$ cat src/rtl/alu_result_checker_pkg.sv
// Shared types for the ALU result checker: opcode and checker-state encodings,
// plus the default-width expectation entry.
package pkg_testbench_defs;

  localparam int unsigned ALU_DATA_WIDTH = 8;

  typedef enum logic [3:0] {
    ALU_ADD = 4'd0,
    ALU_SUB = 4'd1,
    ALU_AND = 4'd2,
    ALU_OR  = 4'd3,
    ALU_XOR = 4'd4,
    ALU_NOT = 4'd5,
    ALU_SHL = 4'd6,
    ALU_SHR = 4'd7
  } alu_op_t;

  typedef enum logic [1:0] {
    ST_IDLE   = 2'd0,
    ST_ACTIVE = 2'd1,
    ST_DRAIN  = 2'd2,
    ST_ERROR  = 2'd3
  } checker_state_t;

  typedef struct packed {
    logic                      skip;
    logic                      carry;
    logic                      zero;
    logic [ALU_DATA_WIDTH-1:0] data;
  } exp_entry_t;

endpackage

$ cat src/rtl/alu_expect_fifo.sv
// In-order expectation FIFO; caller guarantees push is only asserted when
// not full or when a pop happens in the same cycle.
module alu_expect_fifo
  import pkg_testbench_defs::*;
#(
  parameter int unsigned WIDTH = $bits(exp_entry_t),
  parameter int unsigned DEPTH = 8
) (
  input  logic                     clock,
  input  logic                     reset_n,
  input  logic                     clear,
  input  logic                     push,
  input  logic                     pop,
  input  logic [WIDTH-1:0]         wdata,
  output logic [WIDTH-1:0]         rdata,
  output logic                     full,
  output logic                     empty,
  output logic [$clog2(DEPTH):0]   count
);

  localparam int unsigned PW = $clog2(DEPTH);
  localparam logic [PW:0] FULL_COUNT = (PW+1)'(DEPTH);

  logic [WIDTH-1:0] mem [DEPTH];
  logic [PW-1:0]    wr_ptr;
  logic [PW-1:0]    rd_ptr;

  assign rdata = mem[rd_ptr];
  assign full  = (count == FULL_COUNT);
  assign empty = (count == '0);

  // Storage needs no reset: pointers and count alone define validity.
  always_ff @(posedge clock) begin
    if (push && !clear) mem[wr_ptr] <= wdata;
  end

  always_ff @(posedge clock or negedge reset_n) begin
    if (!reset_n) begin
      wr_ptr <= '0;
      rd_ptr <= '0;
      count  <= '0;
    end else if (clear) begin
      wr_ptr <= '0;
      rd_ptr <= '0;
      count  <= '0;
    end else begin
      if (push) wr_ptr <= wr_ptr + 1'b1;
      if (pop)  rd_ptr <= rd_ptr + 1'b1;
      case ({push, pop})
        2'b10:   count <= count + 1'b1;
        2'b01:   count <= count - 1'b1;
        default: count <= count;
      endcase
    end
  end

endmodule

$ cat config.mk
export PLATFORM = ihp-sg13g2
export DESIGN_NAME = alu_expect_fifo
export DESIGN_NICKNAME = d
export VERILOG_FILES = /design/src/rtl/alu_result_checker_pkg.sv /design/src/rtl/alu_expect_fifo.sv
export SDC_FILE = /design/constraint.sdc
export NUM_CORES = 1
export LEC_CHECK = 0
export ABC_AREA = 1
export BUFFER_PORTS_ARGS = -buffer_cell sg13g2_buf_2
export CORE_MARGIN = 18
export CORE_UTILIZATION = 54
export CTS_CLUSTER_DIAMETER = 40
export DETAILED_ROUTE_END_ITERATION = 10
export GPL_ROUTABILITY_DRIVEN = 1
export PLACE_DENSITY = 0.82
export SKIP_CTS_REPAIR_TIMING = 1
export SLEW_MARGIN = 15
export SYNTH_ARGS = -nofsm -noshare
export SYNTH_HDL_FRONTEND = slang
export SYNTH_SLANG_ARGS = --single-unit
$ cat constraint.sdc
create_clock -name clock -period 0.8 [get_ports clock]
set_input_delay 0.12 -clock clock [delete_from_list [all_inputs] [get_ports clock]]
set_output_delay 0.12 -clock clock [all_outputs]
set_load 0.02 [all_outputs]
[Word level (Yosys, flattened, before mapping)]
Memory sizes are Yosys's and may differ from the RTL's.
Index checks and enable logic that the tools add are counted.
Storage, ports and cells
  register bits after elaboration: 10
  bits in writable memories: 88
  bits of input ports: 16
  output and inout port bits: 17
  logic and storage cells: 25
  memories kept: 1
Cells by class
  add/sub/neg operators: 4
  equality and inequality tests: 3
  muxes and demuxes: 8
  reduce and logical (&&, ||, !) cells: 6
Memories
  mem: depth 8, bits a word 11, read ports 1, clocked after Yosys merged registers in 0, write ports 1, line alu_expect_fifo.sv:24  | logic [WIDTH-1:0] mem [DEPTH];
Operators by type and width (number)
  $mux W3: 4
  $pmux W4 S2: 1
  $add A3 B1 Y3 const B: 2
  $add A4 B1 Y4 const B: 1
  $eq A4 B4 Y1 const B: 1
  $logic_not A4 Y1: 1
  $mux W4: 1
  $reduce_bool A2 Y1: 2
  $sub A4 B1 Y4 const B: 1
  $reduce_bool A3 Y1: 1
  $eq A2 B1 Y1 const B: 1
  $eq A2 B2 Y1 const B: 1
  $mux W1: 2
  $logic_and A1 B1 Y1: 1
  $logic_not A1 Y1: 1

[Logic depth before layout (Yosys ltp)]
Gate-level depths: netlist (run 1).
  word-level depth: 4
  mapped depth: 9
  gate-level depth less buffers: 9

[Least setup slack after synthesis (run 1)]
No wires, ideal clock.
  path kind: flip-flop to output port
  start: register rd_ptr[1]
  end: output port rdata[10]
  data arrival time: 0.771 ns
  data required time: 0.680 ns
  path slack: -0.091 ns
  cell stages (with the launch flop): 7
  path buffers: 1
  cells stage by stage: dfrbpq_1 > inv_1 > nor2_2 > buf_4 > a21o_1 > a221oi_1 > nor2_1
Between the ends
  word-level cells in the longest chain between the ends: 1
RTL lines
  start: declaration: line alu_expect_fifo.sv:26  | logic [PW-1:0] rd_ptr;
  start signal: assignment: line alu_expect_fifo.sv:48  | if (pop) rd_ptr <= rd_ptr + 1'b1;
  $mem_v2 Z8 W11
  end: declaration: line alu_expect_fifo.sv:15  | output logic [WIDTH-1:0] rdata,
No other way between the ends.

[Worst setup path in the final report (run 1)]
  start: register rd_ptr[0]
  end: output port rdata[3]
The elaborated chain is that of the path after synthesis.

==> results.sh, run 1 <==
export IMPL_hpwl_microns=12300
export IMPL_clock_fmax_ghz=0.707
export IMPL_p_leak_nw=326
export IMPL_antenna_left=0
export IMPL_regToRegStartpoint="wr_ptr[0]$_DFFE_PN0P_"
export IMPL_routed_wirelength_microns=20200
export IMPL_dr_pass1_iters=5
export IMPL_clock_sinks=98
export IMPL_syn_area_sq_um=8430
export IMPL_switching_share_pct=20.7
export IMPL_io_buffers=32
export IMPL_start_util_pct=56.1
export IMPL_hold_depth=4
export IMPL_worst_slack_ns=-0.615
export IMPL_drc=0
export IMPL_mostFrequentLayoutCell="o21ai_1"
export IMPL_worstSetupStartpointType="flip-flop"
export IMPL_synth_cells=492
export IMPL_drv_fanout=1
export IMPL_switchingPower_w=0.00260
export IMPL_fillers=510
export IMPL_reg2reg_to="mem[3][8]$_DFFE_PP_"
export IMPL_status="finished, violations left"
export IMPL_grt_pass1_vias=4016
export IMPL_syn_avg_cell_area_sq_um=17.1
export IMPL_wl_per_cell_microns=27.6
export IMPL_path_max_fanout=7
export IMPL_numCtsBuffers=17
export IMPL_io_pins=33
export IMPL_grt_max_degree=17
export IMPL_cts_root_buf="buf_4"
export IMPL_cts_tree="built"
export IMPL_antenna_found_initial=0
export IMPL_tap_cells=0
export IMPL_yosys_warnings=1
export IMPL_finalCriticalPeriod_ns=1.42
export IMPL_grt_use_total_pct=8.70
export IMPL_grt_pass1_wl_microns=25600
export IMPL_dieArea_sq_um=25900
export IMPL_pwr_share_clk_pct=22.9
export IMPL_crit_start="rd_ptr[0]$_DFFE_PN0P_"
export IMPL_reg2reg_depth=6
export IMPL_via_count=4586
export IMPL_clk_pin_slew_ns=0.04
export IMPL_criticalPathCategory="flip-flop to output port"
export IMPL_synth_seq_area_share_pct=57.0
export IMPL_diodes=0
export IMPL_p_total_w=0.0125
export IMPL_overflow=0
export IMPL_die_w_microns=161
export IMPL_rsz0062_at_grt="yes"
export IMPL_clock_path_buffers=2
export IMPL_min_to="wr_ptr[0]$_DFFE_PN0P_"
export IMPL_setup_viol=109
export IMPL_die_height_microns=161
export IMPL_hold_path_class="primary input to flip-flop"
export IMPL_maxCapViolCount=0
export IMPL_tightest_slew_ns=0.234
export IMPL_coreArea_sq_um=15000
export IMPL_synth_cell_types=28
export IMPL_mostFrequentLayoutCells="o21ai_1, dfrbpq_1, tiehi, nand2_1, buf_8"
export IMPL_drt_iter0_markers=451
export IMPL_cp_end_kind="output port"
export IMPL_p_seq_share_pct=63.0
export IMPL_setup_tns_ns=-17.73
export IMPL_post_route_period_util_pct=177
export IMPL_finalHoldViolations=0
export IMPL_r2r_setup_slack_ns=-0.20
export IMPL_synth_seq_cells=98
export IMPL_violations="fanout limit, setup timing"
export IMPL_num_rows=32
export IMPL_drt_vias_per_instance=6.27
export IMPL_area_delta_synth_final_pct=38.4
export IMPL_worstPathArrival_ns=1.30
export IMPL_insertion_delay_ns=0.35
export IMPL_max_slew_margin_pct=90.7
export IMPL_final_nets=736
export IMPL_cts_htree_levels=4
export IMPL_gp_congestion=0.461
export IMPL_ir_drop_uv=32200
export IMPL_skew_ns=0.00711
export IMPL_drive_gt1_share_pct=25.5
export IMPL_comb_power_share_pct=14.1
export IMPL_slew_violations=0
export IMPL_intPower_w=0.00995
export IMPL_min_delay_start="push"
export IMPL_critPathRequiredTime_ns=0.68
export IMPL_power_density_nw_per_um2=1080
worst max-delay path, stage by stage, from the launching register on:
cell and delay [ns]:
dfrbpq_2 0.24, nor2_2 0.15, buf_1 0.15, a21o_1 0.14
a221oi_1 0.06, a21oi_2 0.09, buf_2 0.12
kinds of logic after synthesis:
kind of cell,after synthesis,share of synthesized area (%)
DFF,98,57.0
other,1,0.0861
muxes,9,1.94
buffers and inverters,70,7.43
AOI/OAI and AO/OA,160,18.8
xor gates and xnor gates,1,0.172
and+or+nand+nor,153,14.6
power groups by stage:
stage	combinational, W	sequential, W	clock (W)
finish	0.00177	0.00791	0.00287
floorplan	0.000950	0.00781	0
global placement	0.00133	0.00787	0
detailed placement	0.00139	0.00790	0
global route	0.00193	0.00795	0.00306
CTS	0.00141	0.00782	0.00284
final cells by class:
class	count	area, sq um	share of cell area (%)
flip-flops and latches	98	4820	41.3
multi-input cells	323	3190	27.3
repair buffers	150	2310	19.8
tie cells	88	639	5.47
clock buffers	17	392	3.36
inverters	42	250	2.15
clock inverters	14	76.2	0.653
per-layer routing:
layer / routed length [microns] / part of all wire [%] / track usage, %
Metal3: 8100 / 40 / 13.1
Metal2: 10300 / 51 / 22.5
Metal5: 12 / 0.059 / 0
Metal4: 1770 / 8.8 / 0.334
how the worst max path moves through the flow:
stage	endpoint
final	rdata[3]
after global routing	rdata[3]
after CTS	rdata[9]
after detailed placement	rdata[9]
after global placement	rdata[2]
after floorplan	rdata[1]
flip-flops by register name, indices dropped and copies added (netlist names):
signal,cells
count,4
rd_ptr,3
wr_ptr,3
mem,88
stage by stage:
step	util, %	cell area [sq um]	setup slack, ns	hold WS [ns]	cells
6_report	77.6	11700	-0.615	0.0472	732
5_1_grt	77.6	11700	-0.730	0.0237	732
4_1_cts	69.4	10400	-0.661	-0.0581	706
3_5_place_dp	66.3	9970	-0.286	0.280	675
3_3_place_gp	66.3	9970	-0.260	0.277	675
2_1_floorplan	-	9190	-0.0427	0.179	579
cell usage after synthesis (all sizes together):
library cell  instances  area, sq um
a21oi                24          223
tiehi                 1         7.26
a21o                  6         76.2
nand2               113          860
nand2b                9         81.6
nor2b                 2         18.1
a22oi                 8         86.8
o21ai               105          953
nor2                 14          120
buf                  28          390
nor4                  3         32.7
inv                  42          236
nor3                  4         43.5
mux2                  9          163
a221oi               17          247
nand3b                1         12.7
nand3                 7         63.5
dfrbpq               98         4800
xnor2                 1         14.5
Note: power is estimated with default switching activity, not from simulation.
==> run 2: changes to the inputs <==
Settings changed: CORE_ASPECT_RATIO from default to 0.5.
==> run 2 against run 1 <==
Net effect:
- cell area grew 0.84%
- setup slack lost 0.0085 ns
- sequential power is essentially flat
- final cell count shrank 1.4%
- maximum frequency shrank 0.60%
- sequential share of layout area shrank 0.34 points
- clock skew shrank 0.0037 ns
- power grew 14%
- utilization shrank 0.77 points
- combinational power is essentially flat
- wire length grew 3.3%
- highest routed layer unchanged
- the run still ends with fanout limit, setup timing unresolved
- sequential cell count is the same
==> results.sh, run 2 (synthesized netlist as in run 1, its figures left out) <==
export IMPL_final_nets=726
export IMPL_wl_per_cell_microns=28.9
export IMPL_switchingPower_w=0.00291
export IMPL_comb_power_share_pct=12.4
export IMPL_start_util_pct=55.0
export IMPL_dr_pass1_iters=5
export IMPL_p_leak_nw=340
export IMPL_grt_pass1_vias=4075
export IMPL_drive_gt1_share_pct=24.8
export IMPL_metal2_length_microns=10400
export IMPL_crit_path_frequent_cell="buf_8"
export IMPL_worstPathArrival_ns=1.30
export IMPL_die_height_microns=124
export IMPL_seqCellArea_sq_um=4820
export IMPL_finalCriticalPeriod_ns=1.42
export IMPL_drv_fanout=1
export IMPL_num_rows=23
export IMPL_largestRegisters="mem (88), count (4)"
export IMPL_antenna_left=0
export IMPL_diodes=0
export IMPL_criticalPathCategory="flip-flop to output port"
export IMPL_cts_tree="built"
export IMPL_routed_wirelength_microns=20800
export IMPL_post_route_period_util_pct=178
export IMPL_grt_max_degree=17
export IMPL_overflow=0
export IMPL_fillers=544
export IMPL_hold_ws_ns=0.109
export IMPL_path_max_fanout=8
export IMPL_setup_viol=105
export IMPL_switching_share_pct=20.3
export IMPL_tightest_slew_ns=0.278
export IMPL_cpPeakStageDelay_ns=0.21
export IMPL_wl_metal3_microns=8150
export IMPL_clock_fmax_ghz=0.702
export IMPL_io_pins=33
export IMPL_mostFrequentLayoutCells="o21ai_1, dfrbpq_1, tiehi, nand2_1, inv_1"
export IMPL_ir_drop_uv=35800
export IMPL_die_w_microns=213
export IMPL_p_seq_share_pct=55.1
export IMPL_post_route_util_pct=76.8
export IMPL_worst_slack_ns=-0.624
export IMPL_intPower_w=0.0114
export IMPL_insertion_delay_ns=0.30
export IMPL_multi_input_area_sq_um=3180
export IMPL_cp_end_kind="output port"
export IMPL_clock_path_buffers=2
export IMPL_io_buffers=32
export IMPL_worstSetupStartpointType="flip-flop"
export IMPL_gp_congestion=0.461
export IMPL_clk_pin_slew_ns=0.03
export IMPL_cts_root_buf="buf_8"
export IMPL_slew_violations=0
export IMPL_slowest_stage="dfrbpq_2"
export IMPL_antenna_found_initial=0
export IMPL_cts_htree_levels=4
export IMPL_numCtsBuffers=17
export IMPL_skew_ns=0.00346
export IMPL_hpwl_microns=12300
export IMPL_regMostFlops="mem"
export IMPL_area_delta_synth_final_pct=39.6
export IMPL_largest_reg_flops=88
export IMPL_grt_use_total_pct=8.71
export IMPL_via_count=4549
export IMPL_critPathRequiredTime_ns=0.68
export IMPL_metal4_length_microns=2280
export IMPL_clock_sinks=98
export IMPL_tap_cells=0
export IMPL_crit_chain="buf_8 > buf_8 > o21ai_1 > a21oi_2 > a221oi_1 > a22oi_1 > buf_2"
export IMPL_maxCapViolCount=0
export IMPL_max_slew_margin_pct=88.9
export IMPL_drc=0
export IMPL_grt_pass1_wl_microns=26500
export IMPL_power_density_nw_per_um2=1220
export IMPL_coreArea_sq_um=15300
export IMPL_rsz0062_at_grt="yes"
export IMPL_drt_vias_per_instance=6.30
export IMPL_status="finished, violations left"
export IMPL_hold_path_class="primary input to flip-flop"
export IMPL_dieArea_sq_um=26400
export IMPL_drt_iter0_markers=342
export IMPL_violations="fanout limit, setup timing"
export IMPL_finalHoldViolations=0
export IMPL_mostFrequentLayoutCell="o21ai_1"
export IMPL_pre_cts_ws_ns=-0.243
export IMPL_pwr_share_clk_pct=32.5
## run 2: cell types whose count changed in the layout (fill, tap and decap cells not counted), sizes merged
cell / previous run / this run
buf: 166 / 156
## run 2: per-stage QoR
stage / instance area [sq um] / cells / TNS [ns] / power, W
6_report: 11800 / 722 / -20.78 / 0.0143
5_1_grt: 11800 / 722 / -25.70 / 0.0147
4_1_cts: 10800 / 701 / -18.50 / 0.0139
3_5_place_dp: 9990 / 670 / -15.73 / 0.00927
3_3_place_gp: 9990 / 670 / -11.31 / 0.00919
2_1_floorplan: 9190 / 579 / -0.357 / 0.00876
## run 2: worst max-delay path, delay by kind of cell, from the launching register on
family          cells  cell delay [ns]
compound gates      4             0.47
buf+inv             3             0.31
flops               1             0.21
## run 2: path summary, 6_finish.rpt
check | from | end | slack, ns | cells past startpoint
max in group asynchronous | reset_n | rd_ptr[1]$_DFFE_PN0P_ | 0.22 | 3
min in group asynchronous | reset_n | count[0]$_DFFE_PN0P_ | 0.38 | 2
min reg2reg | mem[1][7]$_DFFE_PP_ | mem[1][7]$_DFFE_PP_ | 0.29 | 2
max | rd_ptr[0]$_DFFE_PN0P_ | rdata[1] | -0.62 | 7
min | push | wr_ptr[0]$_DFFE_PN0P_ | 0.11 | 4
max reg2reg | wr_ptr[0]$_DFFE_PN0P_ | mem[2][1]$_DFFE_PP_ | -0.26 | 7
## run 2: power by group through the flow
stage | clock network [W] | registers [W] | logic [W]
2_1_floorplan | 0 | 0.00781 | 0.000950
3_3_place_gp | 0 | 0.00787 | 0.00132
3_5_place_dp | 0 | 0.00788 | 0.00139
4_1_cts | 0.00463 | 0.00783 | 0.00141
5_1_grt | 0.00485 | 0.00795 | 0.00193
6_report | 0.00466 | 0.00791 | 0.00178
## run 2: cell type report
class	instances	share of cell area (%)
Clock buffer	17	6.37
Sequential cell	98	40.9
Inverter	42	2.21
Multi-Input combinational cell	323	27.0
Tie cell	88	5.43
Clock inverter	14	0.648
Timing Repair Buffer	140	17.4
## run 2: per-layer routing
layer	part of all wire, %	global-route usage, %
Metal5	0.15	0
Metal4	11	0.0846
Metal3	39	13.6
Metal2	50	22.2
==> run 3: changes to the inputs <==
==> constraint.sdc (replaced) <==
create_clock -name clock -period 0.8 [get_ports clock]
set_input_delay 0.04 -clock clock [delete_from_list [all_inputs] [get_ports clock]]
set_output_delay 0.04 -clock clock [all_outputs]
set_load 0.02 [all_outputs]
==> run 3 against run 2 <==
Net effect:
- the run still ends with fanout limit, setup timing unresolved
- first-iteration DRC count is 62% higher
- wire length decreased by 1.3%
- clock-buffer cell count stayed put
- setup slack improved by 0.13 ns
- critical path depth decreased by 1
- power down 1.3%
- global-route usage grew 0.18 points
- cell area grew 1.1%
- largest power group unchanged
==> results.sh, run 3 (synthesized netlist as in run 1, its figures left out) <==
export IMPL_status="finished, violations left"
export IMPL_violations="fanout limit, setup timing"
export IMPL_largestRegisters="mem (88), count (4)"
export IMPL_metal2_length_microns=10400
export IMPL_criticalPathCategory="flip-flop to output port"
export IMPL_finalCriticalPeriod_ns=1.29
export IMPL_reg2reg_depth=7
export IMPL_min_to="mem[0][10]$_DFFE_PP_"
export IMPL_numCtsBuffers=17
export IMPL_diodes=0
export IMPL_place_area_sq_um=9970
export IMPL_largest_reg_flops=88
export IMPL_wl_metal3_microns=8180
export IMPL_drt_iter0_markers=553
export IMPL_dieArea_sq_um=26400
export IMPL_mostFrequentLayoutCells="o21ai_1, dfrbpq_1, tiehi, nand2_1, inv_1"
export IMPL_clock_path_buffers=2
export IMPL_start_util_pct=55.0
export IMPL_slew_violations=0
export IMPL_clock_fmax_ghz=0.774
export IMPL_post_route_period_util_pct=162
export IMPL_num_rows=23
export IMPL_wl_per_cell_microns=28.5
export IMPL_gp_congestion=0.466
export IMPL_grt_use_total_pct=8.90
export IMPL_cts_htree_levels=4
export IMPL_mostFrequentLayoutCell="o21ai_1"
export IMPL_skew_ns=0.00660
export IMPL_worstSetupStartpointType="flip-flop"
export IMPL_cts_tree="built"
export IMPL_antenna_found_initial=0
export IMPL_hold_ws_ns=0.0579
export IMPL_critPathRequiredTime_ns=0.76
export IMPL_setup_viol=107
export IMPL_overflow=0
export IMPL_ir_drop_uv=10300
export IMPL_clock_sinks=98
export IMPL_die_w_microns=213
export IMPL_cp_end_kind="output port"
export IMPL_grt_pass1_vias=4041
export IMPL_routed_wirelength_microns=20600
export IMPL_worstPathArrival_ns=1.25
export IMPL_via_count=4490
export IMPL_max_slew_margin_pct=91.3
export IMPL_drc=0
export IMPL_fillers=541
export IMPL_io_buffers=32
export IMPL_metal4_length_microns=1940
export IMPL_pre_cts_ws_ns=-0.201
export IMPL_finalHoldViolations=0
export IMPL_insertion_delay_ns=0.30
export IMPL_hpwl_microns=12500
export IMPL_p_leak_nw=332
export IMPL_dr_pass1_iters=5
export IMPL_path_max_fanout=8
export IMPL_die_height_microns=124
export IMPL_drv_fanout=1
export IMPL_hold_path_class="primary input to flip-flop"
export IMPL_final_nets=726
export IMPL_grt_max_degree=17
export IMPL_reg2reg_to="rd_ptr[2]$_DFFE_PN0P_"
export IMPL_coreArea_sq_um=15300
export IMPL_cts_root_buf="buf_8"
export IMPL_power_density_nw_per_um2=1190
export IMPL_maxCapViolCount=0
export IMPL_drive_gt1_share_pct=24.7
export IMPL_regMostFlops="mem"
export IMPL_regToRegStartpoint="rd_ptr[0]$_DFFE_PN0P_"
export IMPL_min_delay_start="wdata[10]"
export IMPL_rsz0062_at_grt="yes"
export IMPL_clk_pin_slew_ns=0.03
export IMPL_fin_area_sq_um=11900
export IMPL_grt_pass1_wl_microns=26800
export IMPL_r2r_setup_slack_ns=-0.14
export IMPL_tap_cells=0
export IMPL_tightest_slew_ns=0.218
export IMPL_antenna_left=0
export IMPL_worst_slack_ns=-0.492
export IMPL_area_delta_synth_final_pct=41.1
export IMPL_drt_vias_per_instance=6.22
export IMPL_hold_depth=3
export IMPL_io_pins=33
[run 3: cell count changes in the layout (fill, tap and decap cells not counted), sizes merged]
cell	delta
buf	-1
dlygate4sd3	+1
[run 3: final cells by class]
type / count / area (sq um) / share of cell area, %
multi-input cells: 323 / 3150 / 26.5
clock inverters: 14 / 76.2 / 0.641
inverters: 42 / 263 / 2.21
tie cells: 88 / 639 / 5.37
flip-flops and latches: 98 / 4820 / 40.5
repair buffers: 140 / 2200 / 18.5
clock buffers: 17 / 749 / 6.30
[run 3: power breakdown]
part / switching [W] / internal, W
sequential: 0.000307 / 0.00758
clock: 0.00155 / 0.00305
combinational: 0.000943 / 0.000729
[run 3: per-stage QoR]
step / instances / util [%] / setup TNS (ns) / power, W
CTS: 692 / 70.5 / -18.17 / 0.0138
global route: 722 / 77.7 / -21.63 / 0.0146
finish: 722 / 77.7 / -18.06 / 0.0142
global placement: 661 / 65.1 / -8.64 / 0.00916
floorplan: 579 / - / -0.0109 / 0.00871
detailed placement: 661 / 65.1 / -11.62 / 0.00925
[run 3: worst max-delay path by stage]
stage,to,depth (start not counted),start
finish,rdata[10],6,rd_ptr[0]$_DFFE_PN0P_
global route,rdata[10],6,rd_ptr[0]$_DFFE_PN0P_
CTS,rdata[7],7,rd_ptr[0]$_DFFE_PN0P_
detailed placement,rdata[1],7,rd_ptr[0]$_DFFE_PN0P_
global placement,rdata[7],7,rd_ptr[0]$_DFFE_PN0P_
floorplan,rdata[5],7,rd_ptr[0]$_DFFE_PN0P_
[run 3: critical path, stage by stage, from the launching register on]
cell and delay (ns):
dfrbpq_2 0.19, buf_1 0.09, buf_8 0.10, mux2_1 0.18
a221oi_1 0.19, nor2_2 0.09, buf_2 0.11
[run 3: layer usage]
layer	track usage, %	part of all wire [%]	vias to the layer above
Metal5	0	0.14	-
Metal4	0.102	9.5	7
Metal3	13.9	40	279
Metal2	22.5	51	2092
Metal1	-	-	2112
